--- config.mk ---
export PLATFORM = ihp-sg13g2
export DESIGN_NAME = jzjpcc_fetch_sequencer
export DESIGN_NICKNAME = d
export VERILOG_FILES = /design/src/rtl/jzjpcc_fetch_sequencer.sv
export SDC_FILE = /design/constraint.sdc
export NUM_CORES = 1
export LEC_CHECK = 0
export BUFFER_PORTS_ARGS = -buffer_cell sg13g2_buf_1
export CAP_MARGIN = 30
export CORE_MARGIN = 20
export CORE_UTILIZATION = 35
export CTS_CLUSTER_DIAMETER = 80
export DETAILED_ROUTE_END_ITERATION = 16
export SYNTH_ARGS = -nofsm -noshare
export SYNTH_HDL_FRONTEND = slang
export SYNTH_SLANG_ARGS = --single-unit
export TNS_END_PERCENT = 100
--- constraint.sdc ---
create_clock -name clock -period 1.87 [get_ports clock]
set_input_delay 0.374 -clock clock [delete_from_list [all_inputs] [get_ports clock]]
set_output_delay 0.374 -clock clock [all_outputs]
set_load 0.02 [all_outputs]
--- src/rtl/jzjpcc_fetch_sequencer.sv ---
// jzjpcc_fetch_sequencer
// Fetch-stage PC control. Arbitrates redirect requests (trap > pending >
// execute > decode) and drives the PC's stall_fetch, pcCTWriteEnable and
// controlTransferNewPC inputs. Generates fetch/decode flushes. Sequences
// boot, instruction-memory wait states and debug halt.
//
// Handshake: a redirect is "selected" whenever pcCTWriteEnable=1. It is
// "accepted" at a rising edge where it is selected and stall_fetch=0. Only
// accepted redirects flush. A new request that is selected but not accepted
// is held in a one-entry pending register until it is accepted. A trap can
// also overwrite the held entry.
//
// Optional feature: define JZJPCC_FETCH_PERF_EN to add the redirect_count
// and stall_count performance counters.

module jzjpcc_fetch_sequencer #(
    // Word address [31:2] loaded on a trap (byte address 32'h4).
    parameter logic [29:0] TRAP_VECTOR = 30'h00000001,
    // Edges stall_fetch is held after reset release; legal range 1..15.
    parameter int unsigned BOOT_CYCLES = 1
) (
    input  logic        clock,
    input  logic        reset,
    input  logic        hazard_stall,
    input  logic        imem_ready,
    input  logic        trap_valid,
    input  logic        exec_redirect_valid,
    input  logic [29:0] exec_redirect_pc,
    input  logic        dec_redirect_valid,
    input  logic [29:0] dec_redirect_pc,
    input  logic        halt_req,
    output logic        stall_fetch,
    output logic        pcCTWriteEnable,
    output logic [29:0] controlTransferNewPC,
    output logic        flush_fetch,
    output logic        flush_decode,
`ifdef JZJPCC_FETCH_PERF_EN
    output logic [31:0] redirect_count,
    output logic [31:0] stall_count,
`endif
    output logic        halted
);

    typedef enum logic [1:0] {
        ST_BOOT = 2'd0,
        ST_RUN  = 2'd1,
        ST_HALT = 2'd2
    } state_e;

    // Source of the currently selected redirect.
    typedef enum logic [2:0] {
        SRC_NONE = 3'd0,
        SRC_TRAP = 3'd1,
        SRC_PEND = 3'd2,
        SRC_EXEC = 3'd3,
        SRC_DEC  = 3'd4
    } src_e;

    localparam logic [3:0] BOOT_LAST = 4'(BOOT_CYCLES - 1);

    state_e      state_q, state_d;
    logic [3:0]  boot_cnt_q, boot_cnt_d;
    logic        pend_valid_q, pend_valid_d;
    logic [29:0] pend_pc_q, pend_pc_d;
    // Set when the held entry must also flush decode (it came from trap/exec).
    logic        pend_fd_q, pend_fd_d;

    src_e        sel_src;
    logic [29:0] sel_pc;
    logic        sel_fd;
    logic        sel_is_new;
    logic        new_req;
    logic        accept;

    // Any fresh request this cycle, regardless of state.
    assign new_req = trap_valid | exec_redirect_valid | dec_redirect_valid;

    // Priority select among trap, pending entry, execute and decode.
    always_comb begin
        sel_src = SRC_NONE;
        sel_pc  = '0;
        sel_fd  = 1'b0;
        unique case (state_q)
            ST_RUN: begin
                if (trap_valid) begin
                    sel_src = SRC_TRAP;
                    sel_pc  = TRAP_VECTOR;
                    sel_fd  = 1'b1;
                end else if (pend_valid_q) begin
                    sel_src = SRC_PEND;
                    sel_pc  = pend_pc_q;
                    sel_fd  = pend_fd_q;
                end else if (exec_redirect_valid) begin
                    sel_src = SRC_EXEC;
                    sel_pc  = exec_redirect_pc;
                    sel_fd  = 1'b1;
                end else if (dec_redirect_valid) begin
                    sel_src = SRC_DEC;
                    sel_pc  = dec_redirect_pc;
                    sel_fd  = 1'b0;
                end
            end
            ST_HALT: begin
                // While halted only a trap (or an entry it left behind) counts.
                if (trap_valid) begin
                    sel_src = SRC_TRAP;
                    sel_pc  = TRAP_VECTOR;
                    sel_fd  = 1'b1;
                end else if (pend_valid_q) begin
                    sel_src = SRC_PEND;
                    sel_pc  = pend_pc_q;
                    sel_fd  = pend_fd_q;
                end
            end
            default: begin
                sel_src = SRC_NONE;
            end
        endcase
    end

    assign sel_is_new = (sel_src == SRC_TRAP) | (sel_src == SRC_EXEC) |
                        (sel_src == SRC_DEC);

    // Stall generation and PC/flush outputs.
    always_comb begin
        stall_fetch          = 1'b1;
        pcCTWriteEnable      = 1'b0;
        controlTransferNewPC = '0;
        flush_fetch          = 1'b0;
        flush_decode         = 1'b0;
        halted               = 1'b0;
        accept               = 1'b0;

        if (state_q == ST_RUN) begin
            // Halt only stalls once nothing is left to redirect.
            stall_fetch = hazard_stall | ~imem_ready |
                          (halt_req & ~pend_valid_q & ~new_req);
        end
        if (state_q == ST_HALT) begin
            halted = 1'b1;
        end

        if (sel_src != SRC_NONE) begin
            pcCTWriteEnable      = 1'b1;
            controlTransferNewPC = sel_pc;
        end

        accept       = (sel_src != SRC_NONE) & ~stall_fetch;
        flush_fetch  = accept;
        flush_decode = accept & sel_fd;
    end

    // Next-state: boot counting, pending capture/clear, halt entry/exit.
    always_comb begin
        state_d      = state_q;
        boot_cnt_d   = boot_cnt_q;
        pend_valid_d = pend_valid_q;
        pend_pc_d    = pend_pc_q;
        pend_fd_d    = pend_fd_q;

        unique case (state_q)
            ST_BOOT: begin
                boot_cnt_d = boot_cnt_q + 4'd1;
                if (boot_cnt_q == BOOT_LAST) begin
                    state_d = ST_RUN;
                end
            end
            ST_RUN, ST_HALT: begin
                if (accept) begin
                    pend_valid_d = 1'b0;
                end else if (sel_is_new && stall_fetch) begin
                    // Hold the selected request; a trap overwrites any entry.
                    pend_valid_d = 1'b1;
                    pend_pc_d    = sel_pc;
                    pend_fd_d    = sel_fd;
                end

                if (state_q == ST_RUN) begin
                    if (halt_req && !pend_valid_q && !new_req) begin
                        state_d = ST_HALT;
                    end
                end else if (!halt_req) begin
                    state_d = ST_RUN;
                end
            end
            default: begin
                state_d = ST_BOOT;
            end
        endcase
    end

    // State and pending register; reset discards everything.
    always_ff @(posedge clock or posedge reset) begin
        if (reset) begin
            state_q      <= ST_BOOT;
            boot_cnt_q   <= '0;
            pend_valid_q <= 1'b0;
            pend_pc_q    <= '0;
            pend_fd_q    <= 1'b0;
        end else begin
            state_q      <= state_d;
            boot_cnt_q   <= boot_cnt_d;
            pend_valid_q <= pend_valid_d;
            pend_pc_q    <= pend_pc_d;
            pend_fd_q    <= pend_fd_d;
        end
    end

`ifdef JZJPCC_FETCH_PERF_EN
    logic [31:0] redirect_count_q, redirect_count_d;
    logic [31:0] stall_count_q, stall_count_d;

    // Counters wrap naturally at 32 bits.
    always_comb begin
        redirect_count_d = redirect_count_q;
        stall_count_d    = stall_count_q;
        if (accept) begin
            redirect_count_d = redirect_count_q + 32'd1;
        end
        if ((state_q == ST_RUN) && stall_fetch) begin
            stall_count_d = stall_count_q + 32'd1;
        end
    end

    // Performance counter registers.
    always_ff @(posedge clock or posedge reset) begin
        if (reset) begin
            redirect_count_q <= '0;
            stall_count_q    <= '0;
        end else begin
            redirect_count_q <= redirect_count_d;
            stall_count_q    <= stall_count_d;
        end
    end

    assign redirect_count = redirect_count_q;
    assign stall_count    = stall_count_q;
`endif

endmodule

# Word level (Yosys, flattened, before mapping)
# Index checks and enable logic that the tools add are counted.
[word_totals]
regBits = 38
in_bits = 68
out_inout_bits = 35
wordCells = 73
[op_classes]
n_addsub = 1
eq_ne = 8
muxes = 31
n_bitwise = 15
reduce_logical = 13
[ops]
columns = ["operator", "count"]
rows = [
  ["$mux W30", 7],
  ["$pmux W30 S2", 1],
  ["$mux W2", 6],
  ["$mux W3", 4],
  ["$mux W1", 10],
  ["$ne A3 B3 Y1 const B", 2],
  ["$or A1 B1 Y1", 6],
  ["$pmux W3 S2", 1],
  ["$reduce_and A3 Y1", 2],
  ["$not A1 Y1", 5],
  ["$add A4 B1 Y4 const B", 1],
  ["$and A1 B1 Y1", 4],
  ["$logic_not A4 Y1", 1],
  ["$pmux W2 S2", 1],
  ["$eq A3 B1 Y1 const B", 1],
  ["$eq A3 B2 Y1 const B", 1],
  ["$eq A3 B3 Y1 const B", 1],
  ["$logic_and A1 B1 Y1", 3],
  ["$reduce_bool A3 Y1", 1],
  ["$eq A2 B1 Y1 const B", 1],
  ["$eq A2 B2 Y1 const B", 1],
  ["$logic_not A1 Y1", 2],
  ["$logic_not A2 Y1", 1],
  ["$ne A2 B2 Y1 const B", 1],
  ["4 further kinds", 4],
]

# Depth between registers and ports, before layout
# Gate-level depths: netlist (run 1).
[depth]
depth_word = 11
ltp_mapped = 6
ltp_nobuf = 4

# Worst setup path after synthesis (run 1)
# OpenSTA, ideal clock, no wires.
[synth_path]
path_kind = "input -> output"
from = "input port trap_valid"
to = "output port controlTransferNewPC[14]"
arrival_ps = 1040
required_ps = 1496
slack_ps = 456
stages = 6
n_path_buf = 2
path_cell_list = "or2_1 -> or2_1 -> buf_2 -> buf_2 -> a21oi_1 -> a21o_1"
[synth_between]
elab_chain_len = 4
elab_cells_between_ends = 8
cone_classes = "7 x mux; 1 x reduce/logical"
[synth_lines]
columns = ["element", "line", "source"]
rows = [
  ["from (decl)", "26", "input logic trap_valid,"],
  ["$mux W2 or $mux W3 (tied branches)", "105, 85", ""],
  ["$pmux W3 S2", "83", "unique case (state_q)"],
  ["$reduce_bool A3 Y1", "143", "if (sel_src != SRC_NONE) begin"],
  ["$mux W30 *", "143", ""],
  ["to (decl)", "34", "output logic [29:0] controlTransferNewPC,"],
]
# Mark *: on every way between the ends. The rest lies on a longest branch, timed or not.

# Final worst setup path (run 1)
[layout_path]
from = "input port trap_valid"
to = "output port controlTransferNewPC[22]"
# The elaborated chain is that of the path after synthesis.

==> metrics.yaml, run 1 <==
fin_crit_ns: 1.72
slew_headroom: 0.865
yosysUniqueCellTypes: 27
areaGrowthSynthToFinish_pct: 24.9
dpl.hpwl_um: 8600
wl_per_cell_um: 26.0
route.metal4.wl_um: 183
seqPwrFrac: 0.545
cts-root-buf: "buf_4"
ir_worst_vdd_mv: 12.4
yosysWarnings: 1
run_status: "complete, no violations"
n_antenna_cell: 0
path_class: "input port to output port"
yosys.area_share.simple: 0.199
port_buffers: 102
grt_pass1_wl_um: 16400
metal3_wirelength_um: 4270
final-max-slew-violation-count: 0
rsz0062_at_grt: "false"
grt_pass1_vias: 2448
gp_congestion: 0.525
switchingPower_w: 0.000657
worst-path-max-fanout: 8
drt-metal2-wl_um: 5880
worstSetupEndpointType: "output port"
worst-path-buf-inv: 5
cts_buffers: 9
drive_above_1_share: 0.0730
multi_input_area_mm2: 0.00226
via_per_inst: 5.77
p_per_area_mw_per_mm2: 466
max_stage_delay_ns: 0.16
dieWidth_um: 151
drtAntennaViolNets: 0
synthFlopType: "dfrbpq_1"
fmax_ghz: 0.581
clockPowerShare: 0.142
clock_skew_ns: 0.00342
drc: 0
dp.cells: 384
fin_tns_setup_ns: 0
die_h_um: 151
grt_max_degree: 9
final_area_mm2: 0.00543
power.internal_w: 0.00187
drv_fanout: 0
most-common-layout-cells: "buf_1, dfrbpq_1, a21oi_1"
top_layer: "Metal4"
setup_viol: 0
path_clk_slew_ns: 0.04
nFillCells: 719
placed_area_mm2: 0.00527
synth_nets: 325
totalWireLength_um: 10300
drtIter0Drc: 99
core_mm2: 0.0117
track_usage: 0.0628
nWellTaps: 0
grt_antenna_before_repair: 0
final_common_cell: "buf_1"
critical_path.top_delay_family: "buffers and inverters"
critPathMostFrequentCell: "buf_1"
min_path_type: "register to register"
synth_comb_area_leader: "simple AND/OR/NAND/NOR gates"
cp_data_arrival_time_ns: 1.35
switching_share: 0.260
synth-seq-cells: 38
cts_buffer_depth: 2
path_cells: "buf_1 -> buf_1 -> nand2b_1 -> a21oi_1 -> buf_4 -> buf_1 -> a21o_1 -> buf_1"
cts_tree: "done"
whs_ns: 0.284
r2r_setup_slack_ns: 0.59
hold_viol: 0
cpMaxStageDelayCell: "buf_1"
h-tree-depth: 3
synthesis.area_mm2: 0.00435
ys_seq_area_frac: 0.428
rows: 28
cts_sinks: 38
synth_cells: 257
pre_cts_ws_ns: 0.143
ios: 103
finalNonFillerCells: 397
required_ns: 1.50
start_util: 0.370
syn_area_per_cell_um2: 16.9
drt_first_pass_iters: 4
period_share: 0.921
synthMuxAreaShare: 0.129
ff_latch_area_mm2: 0.00186
finalNetCount: 465
synth-xor-area-share: 0.0134
die_area_mm2: 0.0229
comb_power_share: 0.313
drv_cap: 0
leakagePower_nw: 418
tightest_slew_ns: 0.338
cp-start-kind: "input port"
setup_slack_ns: 0.148
synth_compound_area_frac: 0.177
clock_latency_ns: 0.22
num_vias: 2290
overflow: 0
## what timing repair did
item,4_1_cts,5_1_grt
hold buffers,0,0
setup buffers,0,2
gates resized for setup,0,2
setup endpoints to repair,0,18
## layer usage
metal   track usage  vias to the layer above
Metal1            -                     1214
Metal2        0.169                     1054
Metal3       0.0918                       22
Metal4            0                        0
Metal5            0                        -
## registers in the layout, indices dropped and copies added, names as in the netlist
| register | flops |
|---|---|
| pend_pc_q | 30 |
| boot_cnt_q | 4 |
| state_q | 2 |
| pend_fd_q | 1 |
| pend_valid_q | 1 |
## logic make-up after synthesis
kind of cell    after synthesis
mux                          31
simple gates                 90
buf+inv                      23
compound gates               71
flops                        38
xor+xnor                      4
## power by group through the flow
| stage | Combinational [W] | Clock [W] | Sequential [W] |
|---|---|---|---|
| floorplan | 0.000591 | 0 | 0.00137 |
| global placement | 0.000783 | 0 | 0.00139 |
| detailed placement | 0.000794 | 0 | 0.00139 |
| CTS | 0.000799 | 0.000373 | 0.00138 |
| global route | 0.000871 | 0.000407 | 0.00139 |
| finish | 0.000792 | 0.000360 | 0.00138 |
## final cells by class
type | instances | area share
Clock buffer | 9 | 0.0241
Clock inverter | 2 | 0.00201
Inverter | 4 | 0.00401
Multi-Input combinational cell | 196 | 0.416
Sequential cell | 38 | 0.343
Timing Repair Buffer | 148 | 0.211
## metrics by stage
| stage | util | power (W) |
|---|---|---|
| CTS | 0.461 | 0.00255 |
| floorplan | - | 0.00196 |
| detailed placement | 0.449 | 0.00218 |
| global placement | 0.449 | 0.00217 |
| finish | 0.463 | 0.00253 |
| global route | 0.463 | 0.00267 |
## synthesized netlist by cell type (2+ instances only)
cell type	count	share of area
buf_1	11	0.018
a21o_1	30	0.088
nor2b_2	2	0.0058
nand2_1	33	0.055
nor3_1	2	0.0042
a22oi_1	2	0.0050
o21ai_1	3	0.0063
buf_2	4	0.0084
buf_8	4	0.022
mux2_1	31	0.13
or2_1	3	0.0063
nor2_1	5	0.0084
xnor2_1	3	0.010
a21oi_1	34	0.071
inv_1	4	0.0050
nand2b_1	8	0.017
nand3b_1	28	0.082
dfrbpq_1	38	0.43
nor4_1	2	0.0050
nor2b_1	3	0.0063
## final timing paths
path,from,endpoint,cells past startpoint
hold reg to reg,boot_cnt_q[3]$_DFFE_PP0P_,boot_cnt_q[3]$_DFFE_PP0P_,1
setup / recovery,trap_valid,controlTransferNewPC[22],8
max in group asynchronous,reset,pend_pc_q[5]$_DFFE_PP0P_,4
min in group asynchronous,reset,pend_pc_q[23]$_DFFE_PP0P_,2
hold / removal,boot_cnt_q[3]$_DFFE_PP0P_,boot_cnt_q[3]$_DFFE_PP0P_,1
setup reg to reg,state_q[0]$_DFFE_PP0P_,pend_pc_q[22]$_DFFE_PP0P_,6
(Power assumes the default switching activity.)
==> run 2: changes to the inputs <==
--- a/config.mk
+++ b/config.mk
@@ -11,6 +11,7 @@
 export CORE_UTILIZATION = 35
 export CTS_CLUSTER_DIAMETER = 80
 export DETAILED_ROUTE_END_ITERATION = 16
+export PLACE_DENSITY = 0.57
 export SYNTH_ARGS = -nofsm -noshare
 export SYNTH_HDL_FRONTEND = slang
 export SYNTH_SLANG_ARGS = --single-unit
==> run 2 against run 1 <==
Compared with the run above:
- non-clock buffer count rose by 3
- via count fell by 3.1%
- core utilization rose by 0.46 points
- worst hold slack got worse by 0.0032 ns
- sequential power barely moved
- first-iteration DRC count fell by 36%
- sequential cell count did not move
- global-route usage fell by 0.18 points
- sequential share of layout area fell by 0.34 points
==> metrics.yaml, run 2 (synthesized netlist as in run 1, its figures left out) <==
cts_buffers: 9  # unchanged
cp-start-kind: "input port"
dpl.hpwl_um: 8400  # -2.3%
grt-busiest-layer: "Metal2"
nWellTaps: 0  # unchanged
pre_cts_ws_ns: 0.0510  # -0.0924 ns
die_area_mm2: 0.0229  # unchanged
ir_worst_vdd_mv: 5.78  # -53%
port_buffers: 102  # unchanged
worst-path-max-fanout: 8  # unchanged
cts_tree: "done"
fin_crit_ns: 1.76  # +0.0371 ns
cp_data_arrival_time_ns: 1.39  # +0.04 ns
via_per_inst: 5.55  # -3.9%
core_mm2: 0.0117  # unchanged
holdBufCountCts: 0  # unchanged
fmax_ghz: 0.568  # -2.1%
start_util: 0.370  # unchanged
cts_sinks: 38  # unchanged
drv_fanout: 0  # unchanged
drc: 0  # unchanged
path_clk_slew_ns: 0.04  # about the same
final-max-slew-violation-count: 0  # unchanged
cts-root-buf: "buf_4"
grt_pass1_vias: 2434  # -0.57%
gp_congestion: 0.570  # +8.6%
overflow: 0  # unchanged
worstSetupEndpointType: "output port"
top_regs: "pend_pc_q (30), boot_cnt_q (4), state_q (2)"
track_usage: 0.0610  # -0.00175
grt_pass1_wl_um: 15700  # -4.1%
tightest_slew_ns: 0.225  # -0.113 ns
most-common-layout-cells: "buf_1, dfrbpq_1, a21oi_1"
postLayoutCoreUtil: 0.467  # +0.00464
finalNetCount: 468  # +0.65%
drive_above_1_share: 0.0800  # +0.00695
num_vias: 2218  # -3.1%
n_antenna_cell: 0  # unchanged
fin_tns_setup_ns: 0  # unchanged
slew_headroom: 0.910  # +0.0450
run_status: "complete, no violations"
gr-usage-metal2: 0.136  # -0.0326
largest_reg_flops: 30  # unchanged
largest_register: "pend_pc_q"
path_class: "input port to output port"
p_per_area_mw_per_mm2: 460  # -1.4%
rows: 28  # unchanged
setup_slack_ns: 0.111  # -0.0371 ns
grt_antenna_before_repair: 0  # unchanged
dieWidth_um: 151  # unchanged
areaGrowthSynthToFinish_pct: 26.2
fin_total_pwr_w: 0.00252  # -0.45%
min_path_type: "register to register"
ios: 103  # unchanged
h-tree-depth: 3  # unchanged
grtUsagemetal4: 0  # unchanged
clock_skew_ns: 0.00466  # +0.00124 ns
whs_ns: 0.281  # -0.00319 ns
setup_viol: 0  # unchanged
final_common_cell: "buf_1"
drtAntennaViolNets: 0  # unchanged
hold_viol: 0  # unchanged
gr-usage-metal3: 0.110  # +0.0186
drt_first_pass_iters: 4  # unchanged
nFillCells: 732  # +1.8%
leakagePower_nw: 414  # -1.0%
required_ns: 1.50  # about the same
totalWireLength_um: 10300  # -0.46%
die_h_um: 151  # unchanged
clock_latency_ns: 0.23  # about the same
period_share: 0.941  # +0.0198
cts_buffer_depth: 2  # unchanged
drtIter0Drc: 63  # -36%
grt_max_degree: 9  # unchanged
drv_cap: 0  # unchanged
wl_per_cell_um: 25.7  # -1.2%
[run 2: layout make-up]
type / instances / area, µm² / share of cell area
flip-flops and latches: 38 / 1860 / 0.340
multi-input cells: 196 / 2260 / 0.412
repair buffers: 151 / 1200 / 0.219
clock buffers: 9 / 131 / 0.0238
clock inverters: 2 / 10.9 / 0.00199
inverters: 4 / 21.8 / 0.00397
[run 2: stage by stage]
step | std cells | instance area (µm²)
floorplan | 257 | 4350
global placement | 383 | 5290
detailed placement | 385 | 5300
CTS | 396 | 5440
global route | 400 | 5480
finish | 400 | 5480
[run 2: metal layers]
metal   vias to the layer above  wire length, µm  part of all wire
Metal3                        8             5150              0.50
Metal5                        -                0                 0
Metal1                     1217                -                 -
Metal2                      993             5100              0.50
Metal4                        0               34            0.0033
[run 2: final timing paths]
check	start	to	slack (ns)	depth (start not counted)
worst max-delay path	trap_valid	controlTransferNewPC[25]	0.11	8
worst min-delay path	boot_cnt_q[3]$_DFFE_PP0P_	boot_cnt_q[3]$_DFFE_PP0P_	0.28	1
worst max register to register	state_q[1]$_DFFE_PP0P_	pend_pc_q[25]$_DFFE_PP0P_	0.46	7
worst min register to register	boot_cnt_q[3]$_DFFE_PP0P_	boot_cnt_q[3]$_DFFE_PP0P_	0.28	1
max in group asynchronous	reset	boot_cnt_q[1]$_DFFE_PP0P_	0.93	4
min in group asynchronous	reset	pend_pc_q[4]$_DFFE_PP0P_	0.47	2
[run 2: where the power goes]
group	switching, W	internal, W	total, W
registers	0.0000672	0.00131	0.00138
clock network	0.000185	0.000179	0.000365
logic	0.000400	0.000377	0.000777
total	0.000653	0.00187	0.00252
[run 2: timing repair]
action / in CTS / in global routing
resized for setup: 0 / 4
setup endpoints to repair: 0 / 21
setup buffers: 0 / 4
[run 2: critical path: stages]
cell     delay (ns)
buf_1          0.12
or2_1          0.17
or2_2          0.16
buf_1          0.10
buf_2          0.13
a21oi_1        0.11
a21o_1         0.10
buf_1          0.12
